===== src/rtl/fmap_bank_scheduler.sv =====
// Frame controller for the feature-map bank: loads an image from the UART,
// runs the conv core, then streams the result region and label back out.
module fmap_bank_scheduler #(
    parameter int ADDR_W    = 15,
    parameter int DATA_W    = 8,
    parameter int IMG_BYTES = 784,
    parameter int RES_BASE  = 0,
    parameter int RES_BYTES = 10
) (
    input  logic              clk,
    input  logic              rstn,
    input  logic [DATA_W-1:0] ld_data,
    input  logic              ld_valid,
    output logic              core_init,
    input  logic              core_done,
    input  logic [3:0]        core_label,
    input  logic [ADDR_W-1:0] c_waddr,
    input  logic [DATA_W-1:0] c_wdata,
    input  logic              c_wen,
    input  logic [ADDR_W-1:0] c_raddr,
    input  logic              c_ren,
    output logic [DATA_W-1:0] c_rdata,
    output logic [ADDR_W-1:0] fb_waddr,
    output logic [DATA_W-1:0] fb_wdata,
    output logic              fb_wen,
    output logic [ADDR_W-1:0] fb_raddr,
    output logic              fb_ren,
    input  logic [DATA_W-1:0] fb_rdata,
    output logic [DATA_W-1:0] tx_data,
    output logic              tx_req,
    input  logic              tx_ready,
    output logic [3:0]        label,
    output logic              frame_done,
    output logic              ovf
);

    localparam logic [3:0] S_IDLE     = 4'd0;
    localparam logic [3:0] S_LOAD     = 4'd1;
    localparam logic [3:0] S_START    = 4'd2;
    localparam logic [3:0] S_RUN      = 4'd3;
    localparam logic [3:0] S_RD_ISSUE = 4'd4;
    localparam logic [3:0] S_RD_LATCH = 4'd5;
    localparam logic [3:0] S_SEND     = 4'd6;
    localparam logic [3:0] S_SEND_LBL = 4'd7;
    localparam logic [3:0] S_FIN      = 4'd8;

    localparam logic [15:0]       IMG_LAST   = 16'(IMG_BYTES - 1);
    localparam logic [15:0]       RES_CNT    = 16'(RES_BYTES);
    localparam logic [ADDR_W-1:0] RES_BASE_A = ADDR_W'(RES_BASE);

    logic [3:0]        state_reg, state_next;
    logic [15:0]       cnt_reg;
    logic [15:0]       idx_reg;
    logic              wr_en_reg;
    logic [ADDR_W-1:0] wr_addr_reg;
    logic [DATA_W-1:0] wr_data_reg;
    logic [DATA_W-1:0] tx_data_reg;
    logic [3:0]        label_reg;
    logic              ovf_reg;

    logic is_idle, is_load, is_run, core_sel, ld_accept;

    assign is_idle   = (state_reg == S_IDLE);
    assign is_load   = (state_reg == S_LOAD);
    assign is_run    = (state_reg == S_RUN);
    assign core_sel  = (state_reg == S_START) || is_run;
    assign ld_accept = ld_valid && (is_idle || is_load);

    always_comb begin
        state_next = state_reg;
        case (state_reg)
            S_IDLE:     if (ld_valid) state_next = (IMG_BYTES == 1) ? S_START : S_LOAD;
            S_LOAD:     if (ld_valid && cnt_reg == IMG_LAST) state_next = S_START;
            S_START:    state_next = S_RUN;
            S_RUN:      if (core_done) state_next = (RES_BYTES == 0) ? S_SEND_LBL : S_RD_ISSUE;
            S_RD_ISSUE: state_next = S_RD_LATCH;
            S_RD_LATCH: state_next = S_SEND;
            S_SEND:     if (tx_ready) state_next = (idx_reg + 16'd1 == RES_CNT) ? S_SEND_LBL : S_RD_ISSUE;
            S_SEND_LBL: if (tx_ready) state_next = S_FIN;
            S_FIN:      state_next = S_IDLE;
            default:    state_next = S_IDLE;
        endcase
    end

    always_ff @(posedge clk) begin
        if (!rstn) begin
            state_reg   <= S_IDLE;
            cnt_reg     <= '0;
            idx_reg     <= '0;
            wr_en_reg   <= 1'b0;
            wr_addr_reg <= '0;
            wr_data_reg <= '0;
            tx_data_reg <= '0;
            label_reg   <= '0;
            ovf_reg     <= 1'b0;
        end else begin
            state_reg <= state_next;
            wr_en_reg <= ld_accept;
            // The first byte of a frame always lands at address 0, whatever cnt holds.
            if (ld_accept) begin
                wr_addr_reg <= is_idle ? '0 : ADDR_W'(cnt_reg);
                wr_data_reg <= ld_data;
                cnt_reg     <= is_idle ? 16'd1 : cnt_reg + 16'd1;
            end
            if (ld_valid && !(is_idle || is_load)) begin
                ovf_reg <= 1'b1;
            end
            if (is_idle && ld_valid) begin
                label_reg <= '0;
            end else if (is_run && core_done) begin
                label_reg <= core_label;
            end
            if (is_run && core_done) begin
                idx_reg <= '0;
            end else if (state_reg == S_SEND && tx_ready) begin
                idx_reg <= idx_reg + 16'd1;
            end
            if (state_reg == S_RD_LATCH) begin
                tx_data_reg <= fb_rdata;
            end
        end
    end

    // Port A: the pending loader write owns the port (it is still in flight
    // during START); core writes only pass through while running.
    always_comb begin
        fb_wen   = wr_en_reg || (is_run && c_wen);
        fb_waddr = '0;
        fb_wdata = '0;
        if (wr_en_reg) begin
            fb_waddr = wr_addr_reg;
            fb_wdata = wr_data_reg;
        end else if (is_run) begin
            fb_waddr = c_waddr;
            fb_wdata = c_wdata;
        end
    end

    always_comb begin
        fb_ren   = 1'b0;
        fb_raddr = '0;
        if (state_reg == S_RD_ISSUE) begin
            fb_ren   = 1'b1;
            fb_raddr = RES_BASE_A + ADDR_W'(idx_reg);
        end else if (core_sel) begin
            fb_ren   = c_ren;
            fb_raddr = c_raddr;
        end
    end

    always_comb begin
        tx_req  = (state_reg == S_SEND) || (state_reg == S_SEND_LBL);
        tx_data = '0;
        if (state_reg == S_SEND) begin
            tx_data = tx_data_reg;
        end else if (state_reg == S_SEND_LBL) begin
            tx_data = {{(DATA_W-4){1'b0}}, label_reg};
        end
    end

    assign c_rdata    = fb_rdata;
    assign core_init  = (state_reg == S_START);
    assign frame_done = (state_reg == S_FIN);
    assign label      = label_reg;
    assign ovf        = ovf_reg;

endmodule


===== config.mk =====
export PLATFORM = ihp-sg13g2
export DESIGN_NAME = fmap_bank_scheduler
export DESIGN_NICKNAME = d
export VERILOG_FILES = /design/src/rtl/fmap_bank_scheduler.sv
export SDC_FILE = /design/constraint.sdc
export NUM_CORES = 1
export LEC_CHECK = 0
export ABC_AREA = 0
export BUFFER_PORTS_ARGS = -buffer_cell sg13g2_buf_2
export CAP_MARGIN = 20
export CORE_MARGIN = 24
export CORE_UTILIZATION = 25
export CTS_CLUSTER_DIAMETER = 100
export CTS_CLUSTER_SIZE = 8
export DETAILED_ROUTE_END_ITERATION = 8
export PLACE_DENSITY = 0.51
export SLEW_MARGIN = 15
export SYNTH_ARGS = -nofsm -noshare
export SYNTH_HDL_FRONTEND = slang
export SYNTH_SLANG_ARGS = --single-unit

===== constraint.sdc =====
create_clock -name clk -period 1.4 [get_ports clk]
set_clock_uncertainty 0.1 [all_clocks]
set_input_delay 0.28 -clock clk [delete_from_list [all_inputs] [get_ports clk]]
set_output_delay 0.28 -clock clk [all_outputs]
set_load 0.02 [all_outputs]

## Word level (Yosys, flattened, before mapping)

Index checks and enable logic that the tools add are counted.

- Flip-flop bits (word level): 73
- Logic and storage cells: 62

- Reductions and logical operators: 16
- Equal/unequal tests: 15
- Bitwise logic cells: 1
- Multiplexer cells: 19
- Add/subtract/negate cells: 2

Operators by type and width:

| kind | count |
|---|---|
| 2-to-1 mux 15 bit | 5 |
| adder 16 x 1 -> 16 bit (second input constant) | 2 |
| one-hot mux 4 bit (8 select lines) | 1 |
| 2-to-1 mux 4 bit | 6 |
| 2-to-1 mux 8 bit | 3 |
| equality test 16 x 10 -> 1 bit (second input constant) | 1 |
| equality test 16 x 4 -> 1 bit (second input constant) | 1 |
| equality test 4 x 3 -> 1 bit (second input constant) | 4 |
| 2-to-1 mux 16 bit | 1 |
| equality test 4 x 2 -> 1 bit (second input constant) | 2 |
| inequality test 2 bit (second input constant) | 4 |
| logical AND 1 bit | 7 |
| AND reduction 5 bit | 1 |
| equality test 4 x 1 -> 1 bit (second input constant) | 1 |
| equality test 4 bit (second input constant) | 1 |
| zero test 4 bit | 1 |
| logical OR 1 bit | 4 |
| OR reduction 2 bit | 2 |
| 2-to-1 mux 1 bit | 2 |
| 2-to-1 mux 2 bit | 1 |
| inequality test 2 x 1 -> 1 bit (second input constant) | 1 |
| zero test 1 bit | 1 |
| NOT 1 bit | 1 |

## Logic depth before layout (Yosys ltp)

Gate-level depths: netlist of run 1.

- Depth after elaboration: 5
- Mapped depth: 8
- Mapped depth without buffers: 5

## Worst setup path after synthesis of run 1

No wires, ideal clock.

- Path type: register to output
- Start point: register state_reg[0]
- End point: output fb_waddr[0]
- Stages on the path, launching flop included: 9
- Required time: 1.020 ns
- Arrival time: 1.013 ns
- Setup slack: 0.007 ns
- Path buffers: 3
- Path through: dfrbpq_1 > buf_8 > inv_2 > nor4_2 > nor2b_1 > buf_2 > buf_8 > a22oi_1 > inv_1

- Word-level cells in the longest chain between the ends: 3

Ends and longest elaborated chain:

| element | line | source |
|---|---|---|
| start, declared | 51 | `logic [3:0] state_reg, state_next;` |
| start signal, assigned | 97 | `state_reg <= state_next;` |
| equality test 4 x 2 -> 1 bit | 65 | `assign is_run = (state_reg == S_RUN);` |
| 2-to-1 mux 15 bit | 133 | `end else if (is_run) begin` |
| 2-to-1 mux 15 bit | 130 | `if (wr_en_reg) begin` |
| end, declared | 23 | `output logic [ADDR_W-1:0] fb_waddr,` |

No other way between the ends.

## Worst setup path in the final report of run 1

- Start point: register state_reg[0]
- End point: output fb_waddr[4]

Same word-level chain as after synthesis.

==> flow_metrics.env, run 1 <==
export IMPL_core_um2=30800
export IMPL_clk_pin_slew_ps=30
export IMPL_firstDrtPassIters=4
export IMPL_period_share_pct=114.0
export IMPL_yosysMostFrequentCell="dfrbpq_1"
export IMPL_totalWireLength_mm=20.04
export IMPL_vias_per_cell=5.153
export IMPL_fin_nets=875
export IMPL_status="finished, violations left"
export IMPL_place_hpwl_mm=16.04
export IMPL_hp_start="ld_data[7]"
export IMPL_ys_warn_count=1
export IMPL_max_stage_delay_ps=190
export IMPL_crit_start="state_reg[0]"
export IMPL_cts_buffer_depth=2
export IMPL_synth_xor_area_share_pct=4.062
export IMPL_drt_metal2_wl_mm=10.26
export IMPL_num_antenna_cells=0
export IMPL_grt_pass1_wl_mm=30.46
export IMPL_synthCells=538
export IMPL_slew_headroom_pct=91.23
export IMPL_cp_cell_sequence="inv_2 -> nor4_2 -> nor2b_2 -> buf_8 -> buf_16 -> a22oi_1 -> inv_1 -> buf_8"
export IMPL_utilization_pct=37.01
export IMPL_ys_seq_area_share_pct=45.49
export IMPL_leakage_nw=1292
export IMPL_path_buf_inv=5
export IMPL_fillerInstances=1984
export IMPL_maxCapViolations=0
export IMPL_yosysUniqueCellTypes=34
export IMPL_ys_flop_type="dfrbpq_1"
export IMPL_worstReg2RegStart="state_reg[2]"
export IMPL_route_metal3_wl_mm=9.742
export IMPL_drive_above_1_share_pct=26.99
export IMPL_initial_core_util_pct=25.53
export IMPL_ant_nets=0
export IMPL_grt_max_degree=17
export IMPL_grt_use_total_pct=5.311
export IMPL_slew_violations=0
export IMPL_critPathRequiredTime_ps=1020
export IMPL_grt_antenna_before_repair=0
export IMPL_hold_viol_final=0
export IMPL_peakVddDrop_v=0.02008
export IMPL_start_kind="register"
export IMPL_crit_family="buffers and inverters"
export IMPL_drv_fanout=1
export IMPL_hold_path_class="in2reg"
export IMPL_drc=0
export IMPL_port_buffers=128
export IMPL_wl_metal4_um=36
export IMPL_avgSynthCellArea_um2=14.62
export IMPL_die_area_um2=50780
export IMPL_first_global_vias=4582
export IMPL_fin_crit_ps=1596
export IMPL_power_density_nw_per_um2=504.7
export IMPL_cts_max_level=4
export IMPL_crit_top_cell="buf_8"
export IMPL_crit_type="reg2out"
export IMPL_cts_root_buffer="buf_8"
export IMPL_slowest_stage="dfrbpq_2"
export IMPL_syn_to_final_growth_pct=44.95
export IMPL_worst_pin_slew_ps=220.0
export IMPL_violations="max-fanout violations, negative setup slack"
export IMPL_cts_sinks=73
export IMPL_synthesis_area_um2=7864
export IMPL_worst_ep_arrival_time_ps=1220
export IMPL_routabilityCongestion=0.5645
export IMPL_fmax_mhz=626.7
export IMPL_cts_buffers=17
export IMPL_holdWs_ps=45.31
export IMPL_synth_top_area_share_pct=45.49
export IMPL_cts_tree="built"
export IMPL_clk_latency_ps=300
export IMPL_worst_setup_path_end_kind="output port"
export IMPL_die_h_um=225.4
export IMPL_setup_violations_final=65
export IMPL_synth_common_cells="dfrbpq_1, nand2_1, a21oi_1"
export IMPL_ys_ff_latch=73
export IMPL_power_w=0.005753
export IMPL_synth_compound_area_share_pct=15.21
export IMPL_synth_comb_area_leader="simple AND/OR/NAND/NOR gates"
export IMPL_rsz0062_at_grt="true"
export IMPL_synth_simple_area_share_pct=23.95
export IMPL_die_width_um=225.4
export IMPL_num_io_pins=129
export IMPL_synthMuxAreaShare_pct=0.4616
export IMPL_worstPathMaxFanout=7
export IMPL_synth_area_leaders="dfrbpq_1, a21oi_1, nand2_1, a22oi_1, nor2_1"
export IMPL_setup_tns_ps=-8339
export IMPL_synth_top_cell_by_area="dfrbpq_1"
export IMPL_vias=4200
export IMPL_routedWlPerCell_um=24.59
export IMPL_drt_iter0_drc=158
export IMPL_setup_slack_ps=-195.6
export IMPL_rows=46
export IMPL_overflow=0
export IMPL_tapCellCount=0
[layout by cell type, fill, tap and decap left out, types with 13 or more instances in the layout]
cell / count
xor2_1: 18
tiehi: 73
dfrbpq_1: 69
and2_1: 17
nand3_1: 33
nor2_1: 36
nand2_1: 60
buf_1: 67
a21oi_1: 55
inv_1: 54
o21ai_1: 18
buf_16: 19
nand4_1: 13
buf_8: 37
a22oi_1: 42
buf_2: 125
[power breakdown]
part | total, W | internal, W | switching, W
registers | 0.00287 | 0.00286 | 0.0000120
clock network | 0.00246 | 0.00172 | 0.000736
logic | 0.000421 | 0.000184 | 0.000237
total | 0.00575 | 0.00477 | 0.000985
[kinds of logic after synthesis]
family | Yosys count
muxes | 2
buffers and inverters | 106
DFF | 73
other | 1
AOI/OAI and AO/OA | 121
xor gates and xnor gates | 22
and+or+nand+nor | 213
[path summary, 6_finish.rpt]
check | end | slack (ps) | depth (start not counted)
hold reg to reg | ovf | 190 | 2
hold / removal | wr_data_reg[7] | 50 | 3
setup reg to reg | idx_reg[14] | -120 | 13
setup / recovery | fb_waddr[4] | -200 | 8
[worst min-delay path: cells and delay by family]
family                 cells  cell delay, ps
AOI/OAI and AO/OA          1              50
buffers and inverters      1              60
and+or+nand+nor            1              30
[metrics by stage]
step | area, um^2 | std cells | setup WS (ps)
floorplan | 8386 | 610 | 7.058
global placement | 9711 | 766 | 41.02
detailed placement | 9711 | 766 | 35.25
CTS | 11080 | 809 | -226.9
global route | 11400 | 815 | -339.8
finish | 11400 | 815 | -195.6
[repair_timing]
item                                   CTS  global route
pin swaps                               13             9
resized for setup                       58            28
setup endpoints to repair               51            78
setup buffers                           19             6
endpoints found under the hold margin    0             0
hold buffers                             0             0
[per-layer routing]
layer | share of wire, % | up-vias | track usage [%]
Metal1 | - | 2354 | -
Metal2 | 51 | 1829 | 12.04
Metal3 | 49 | 17 | 9.434
Metal4 | 0.18 | 0 | 0
Metal5 | 0 | - | 0
[final cells by class]
type | count | area [um^2] | area share, %
Inverter | 50 | 277.6 | 2.436
Clock buffer | 17 | 749.3 | 6.574
Sequential cell | 73 | 3583 | 31.44
Timing Repair Buffer | 237 | 2693 | 23.62
Tie cell | 73 | 529.8 | 4.648
Multi-Input combinational cell | 358 | 3527 | 30.95
Clock inverter | 7 | 38.10 | 0.3343
Power figures use the tool's default switching activity.
==> run 2: changes to the inputs <==
--- a/config.mk
+++ b/config.mk
@@ -14,6 +14,7 @@
 export CTS_CLUSTER_SIZE = 8
 export DETAILED_ROUTE_END_ITERATION = 8
 export PLACE_DENSITY = 0.51
+export SKIP_CTS_REPAIR_TIMING = 1
 export SLEW_MARGIN = 15
 export SYNTH_ARGS = -nofsm -noshare
 export SYNTH_HDL_FRONTEND = slang
==> run 2 against run 1 <==
Flip-flop and latch count did not move. Register-to-register slack gained 220 ps. Core utilization is 1.3 points lower. Critical endpoint is now fb_raddr[9]. Non-clock buffer count shrank 18. Critical path depth is 2 lower. The run still ends with max-fanout violations, negative setup slack unresolved.
==> flow_metrics.env, run 2 (synthesized netlist as in run 1, its figures left out) <==
export IMPL_vias=4161
export IMPL_maxCapViolations=0
export IMPL_fin_nets=857
export IMPL_clk_latency_ps=300
export IMPL_hold_path_class="in2reg"
export IMPL_grt_pass1_wl_mm=29.74
export IMPL_hp_start="ld_data[7]"
export IMPL_grt_antenna_before_repair=0
export IMPL_drt_metal2_wl_mm=10.06
export IMPL_rsz0062_at_grt="true"
export IMPL_wl_metal4_um=29
export IMPL_cts_tree="built"
export IMPL_die_area_um2=50780
export IMPL_layout_commonest_cell="buf_2"
export IMPL_worstRegToRegCells=7
export IMPL_clk_pin_slew_ps=30
export IMPL_port_buffers=128
export IMPL_die_h_um=225.4
export IMPL_tapCellCount=0
export IMPL_slew_violations=0
export IMPL_worstSetupEndpoint="fb_raddr[9]"
export IMPL_worstPathMaxFanout=8
export IMPL_slew_headroom_pct=91.26
export IMPL_first_global_vias=4500
export IMPL_cts_buffer_depth=2
export IMPL_seqCellArea_um2=3582
export IMPL_routabilityCongestion=0.5645
export IMPL_cts_buffers=17
export IMPL_crit_type="reg2out"
export IMPL_peakVddDrop_v=0.01218
export IMPL_crit_start="state_reg[3]"
export IMPL_r2r_end="state_reg[1]"
export IMPL_grt_max_degree=17
export IMPL_setup_slack_ps=-220.4
export IMPL_cts_sinks=73
export IMPL_drt_iter0_drc=132
export IMPL_hold_viol_final=0
export IMPL_num_antenna_cells=0
export IMPL_worstReg2RegStart="state_reg[1]"
export IMPL_cp_cell_sequence="nand2b_1 -> nor3_2 -> buf_2 -> a22oi_1 -> inv_1 -> buf_2"
export IMPL_power_density_nw_per_um2=521.2
export IMPL_cts_root_buffer="buf_8"
export IMPL_route_metal3_wl_mm=9.773
export IMPL_fin_crit_ps=1620
export IMPL_holdWs_ps=45.28
export IMPL_core_um2=30800
export IMPL_setup_tns_ps=-8134
export IMPL_critical_path_depth=6
export IMPL_worst_pin_slew_ps=219.0
export IMPL_vias_per_cell=5.221
export IMPL_drive_above_1_share_pct=25.85
export IMPL_path_buf_inv=3
export IMPL_drv_fanout=1
export IMPL_overflow=0
export IMPL_firstDrtPassIters=4
export IMPL_setup_violations_final=50
export IMPL_routedWlPerCell_um=24.93
export IMPL_period_share_pct=115.7
export IMPL_multiInputGateArea_um2=3511
export IMPL_start_kind="register"
export IMPL_grt_use_total_pct=5.194
export IMPL_totalWireLength_mm=19.87
export IMPL_rows=46
export IMPL_ant_nets=0
export IMPL_worst_setup_path_end_kind="output port"
export IMPL_leakage_nw=1304
export IMPL_worst_ep_arrival_time_ps=1240
export IMPL_initial_core_util_pct=25.53
export IMPL_drc=0
export IMPL_num_io_pins=129
export IMPL_max_stage_delay_ps=200
export IMPL_crit_family="simple AND/OR/NAND/NOR gates"
export IMPL_final_cell_mix="buf_2, tiehi, dfrbpq_1"
export IMPL_syn_to_final_growth_pct=39.99
export IMPL_fmax_mhz=617.1
export IMPL_critPathRequiredTime_ps=1020
export IMPL_die_width_um=225.4
export IMPL_crit_top_cell="buf_2"
export IMPL_r2r_slack_ps=100
export IMPL_status="finished, violations left"
export IMPL_violations="max-fanout violations, negative setup slack"
export IMPL_fillerInstances=2015
export IMPL_slowest_stage="dfrbpq_1"
export IMPL_place_hpwl_mm=16.04
export IMPL_cts_max_level=4
==> run 2: worst min path at each step <==
stage / endpoint / slack, ps / cells past startpoint
floorplan: wr_addr_reg[1] / 170 / 2
global placement: ovf / 180 / 2
detailed placement: ovf / 190 / 2
CTS: wr_data_reg[7] / 20 / 3
global route: wr_data_reg[1] / 20 / 3
finish: wr_data_reg[7] / 50 / 3
==> run 2: metrics by stage <==
stage                     std cells  instance area (um^2)  setup slack, ps  power [W]  util (%)
after floorplan                 610                  8386            7.058   0.003106         -
after global placement          766                  9711            41.02   0.003268     31.53
after detailed placement        766                  9711            35.25   0.003268     31.53
after CTS                       790                 10500           -284.0   0.005761     34.09
after global routing            797                 11010           -379.9   0.005931     35.74
final                           797                 11010           -220.4   0.005738     35.74
==> run 2: where the power goes <==
group / internal [W] / switching, W
Combinational: 0.000173 / 0.000234
Clock: 0.00172 / 0.000734
Sequential: 0.00286 / 0.0000128
Total: 0.00476 / 0.000981
==> run 2: final cells by class <==
type                    instances  area share, %
clock buffers                  17          6.807
clock inverters                 7         0.3461
inverters                      50          2.522
multi-input cells             358          31.89
flip-flops and latches         73          32.54
tie cells                      73          4.813
repair buffers                219          21.08
==> run 2: worst reg2reg max path, stage by stage (launching register included) <==
cell	delay (ps)
dfrbpq_2	190
buf_2	120
nand2b_2	90
nor2_2	100
buf_1	100
nand4_1	120
or3_1	220
a221oi_1	130
==> run 2: per-layer routing <==
layer	part of all wire, %	vias up	GRT usage [%]
Metal1	-	2314	-
Metal2	51	1831	11.55
Metal3	49	16	9.400
Metal4	0.15	0	0
Metal5	0	-	0
==> run 3: changes to the inputs <==
--- a/config.mk
+++ b/config.mk
@@ -13,7 +13,7 @@
 export CTS_CLUSTER_DIAMETER = 100
 export CTS_CLUSTER_SIZE = 8
 export DETAILED_ROUTE_END_ITERATION = 8
-export PLACE_DENSITY = 0.51
+export PLACE_DENSITY_LB_ADDON = 0.25
 export SKIP_CTS_REPAIR_TIMING = 1
 export SLEW_MARGIN = 15
 export SYNTH_ARGS = -nofsm -noshare
==> run 3 against run 2 <==
The flow still finishes with violations (max-fanout violations, negative setup slack). Count of clock-buffer cells in the layout is the same. Global-route usage barely moved. First-iteration DRC count is 22% higher. Core utilization is 0.36 points lower. Sequential power hardly changed. Non-clock buffer count down 1. Combinational power shrank 1%. Die area stayed put. Final cell count decreased by 0.13%. Total power fell by 0.17%. Critical endpoint is now fb_waddr[13].
==> flow_metrics.env, run 3 (synthesized netlist as in run 1, its figures left out) <==
export IMPL_routabilityCongestion=0.5558
export IMPL_place_hpwl_mm=16.08
export IMPL_status="finished, violations left"
export IMPL_tapCellCount=0
export IMPL_drive_above_1_share_pct=25.75
export IMPL_worst_ep_arrival_time_ps=1230
export IMPL_totalWireLength_mm=19.62
export IMPL_cts_tree="built"
export IMPL_cts_root_buffer="buf_8"
export IMPL_core_um2=30800
export IMPL_peakVddDrop_v=0.01050
export IMPL_maxCapViolations=0
export IMPL_final_cell_mix="buf_2, tiehi, dfrbpq_1"
export IMPL_vias=4166
export IMPL_fin_nets=856
export IMPL_grt_pass1_wl_mm=29.86
export IMPL_die_area_um2=50780
export IMPL_power_w=0.005728
export IMPL_drc=0
export IMPL_cts_buffers=17
export IMPL_setup_violations_final=49
export IMPL_worstReg2RegStart="state_reg[1]"
export IMPL_route_metal3_wl_mm=8.595
export IMPL_drt_metal2_wl_mm=10.85
export IMPL_grt_max_degree=17
export IMPL_cts_sinks=73
export IMPL_routedWlPerCell_um=24.65
export IMPL_critPathRequiredTime_ps=1020
export IMPL_grt_use_total_pct=5.209
export IMPL_grt_antenna_before_repair=0
export IMPL_first_global_vias=4430
export IMPL_pre_cts_ws_ps=-34.44
export IMPL_worstPathMaxFanout=4
export IMPL_setup_slack_ps=-210.9
export IMPL_drt_iter0_drc=161
export IMPL_rows=46
export IMPL_clk_pin_slew_ps=30
export IMPL_worstSetupEndpoint="fb_waddr[13]"
export IMPL_overflow=0
export IMPL_layout_commonest_cell="buf_2"
export IMPL_clk_latency_ps=300
export IMPL_syn_to_final_growth_pct=38.58
export IMPL_initial_core_util_pct=25.53
export IMPL_cts_max_level=4
export IMPL_r2r_end="idx_reg[7]"
export IMPL_drv_fanout=1
export IMPL_num_antenna_cells=0
export IMPL_hold_path_class="in2reg"
export IMPL_die_width_um=225.4
export IMPL_power_density_nw_per_um2=525.6
export IMPL_worst_setup_path_end_kind="output port"
export IMPL_firstDrtPassIters=4
export IMPL_leakage_nw=1302
export IMPL_period_share_pct=115.1
export IMPL_cts_buffer_depth=2
export IMPL_slew_headroom_pct=90.39
export IMPL_slew_violations=0
export IMPL_crit_type="reg2out"
export IMPL_die_h_um=225.4
export IMPL_r2r_slack_ps=50
export IMPL_crit_start="state_reg[1]"
export IMPL_worstRegToRegCells=8
export IMPL_fin_crit_ps=1611
export IMPL_fmax_mhz=620.8
export IMPL_worst_pin_slew_ps=240.9
export IMPL_rsz0062_at_grt="true"
export IMPL_vias_per_cell=5.234
export IMPL_num_io_pins=129
export IMPL_ant_nets=0
export IMPL_wl_metal4_um=173
export IMPL_setup_tns_ps=-7706
export IMPL_port_buffers=128
export IMPL_start_kind="register"
export IMPL_utilization_pct=35.38
export IMPL_hold_viol_final=0
export IMPL_violations="max-fanout violations, negative setup slack"
run 3: critical path: stages, from the launching register on:
cell and delay [ps]:
dfrbpq_2 190, inv_2 30, nor4_2 150, nor2b_2 170
buf_8 100, buf_1 70, a22oi_1 60, inv_1 70
buf_8 90
run 3: metrics by stage:
| stage | hold slack [ps] | instance area [um^2] | std cells |
|---|---|---|---|
| after floorplan | 174.2 | 8386 | 610 |
| after global placement | 179.7 | 9747 | 767 |
| after detailed placement | 184.0 | 9747 | 767 |
| after CTS | 25.65 | 10530 | 791 |
| after global routing | 24.48 | 10900 | 796 |
| final | 50.14 | 10900 | 796 |
run 3: layout make-up:
cell class	count	area (um^2)
Clock buffer	17	749.3
Clock inverter	7	38.10
Fill cell	2031	19900
Inverter	50	277.6
Multi-Input combinational cell	358	3507
Sequential cell	73	3583
Tie cell	73	529.8
Timing Repair Buffer	218	2212
run 3: per-layer routing:
metal	part of all wire, %	GRT usage, %
Metal2	55	12.89
Metal3	44	8.407
Metal4	0.88	0
Metal5	0	0
run 3: worst min path at each step:
stage / startpoint / endpoint / cells after the start
finish: ld_data[3] / wr_data_reg[3] / 3
global route: ld_data[7] / wr_data_reg[7] / 3
CTS: ld_data[3] / wr_data_reg[3] / 3
detailed placement: ovf / ovf / 2
global placement: ovf / ovf / 2
floorplan: wr_addr_reg[1] / wr_addr_reg[1] / 2
run 3: report_power, final:
part | switching, W | total [W] | internal, W
Clock | 0.000728 | 0.00245 | 0.00172
Combinational | 0.000234 | 0.000403 | 0.000169
Sequential | 0.0000133 | 0.00287 | 0.00286
Total | 0.000975 | 0.00573 | 0.00475
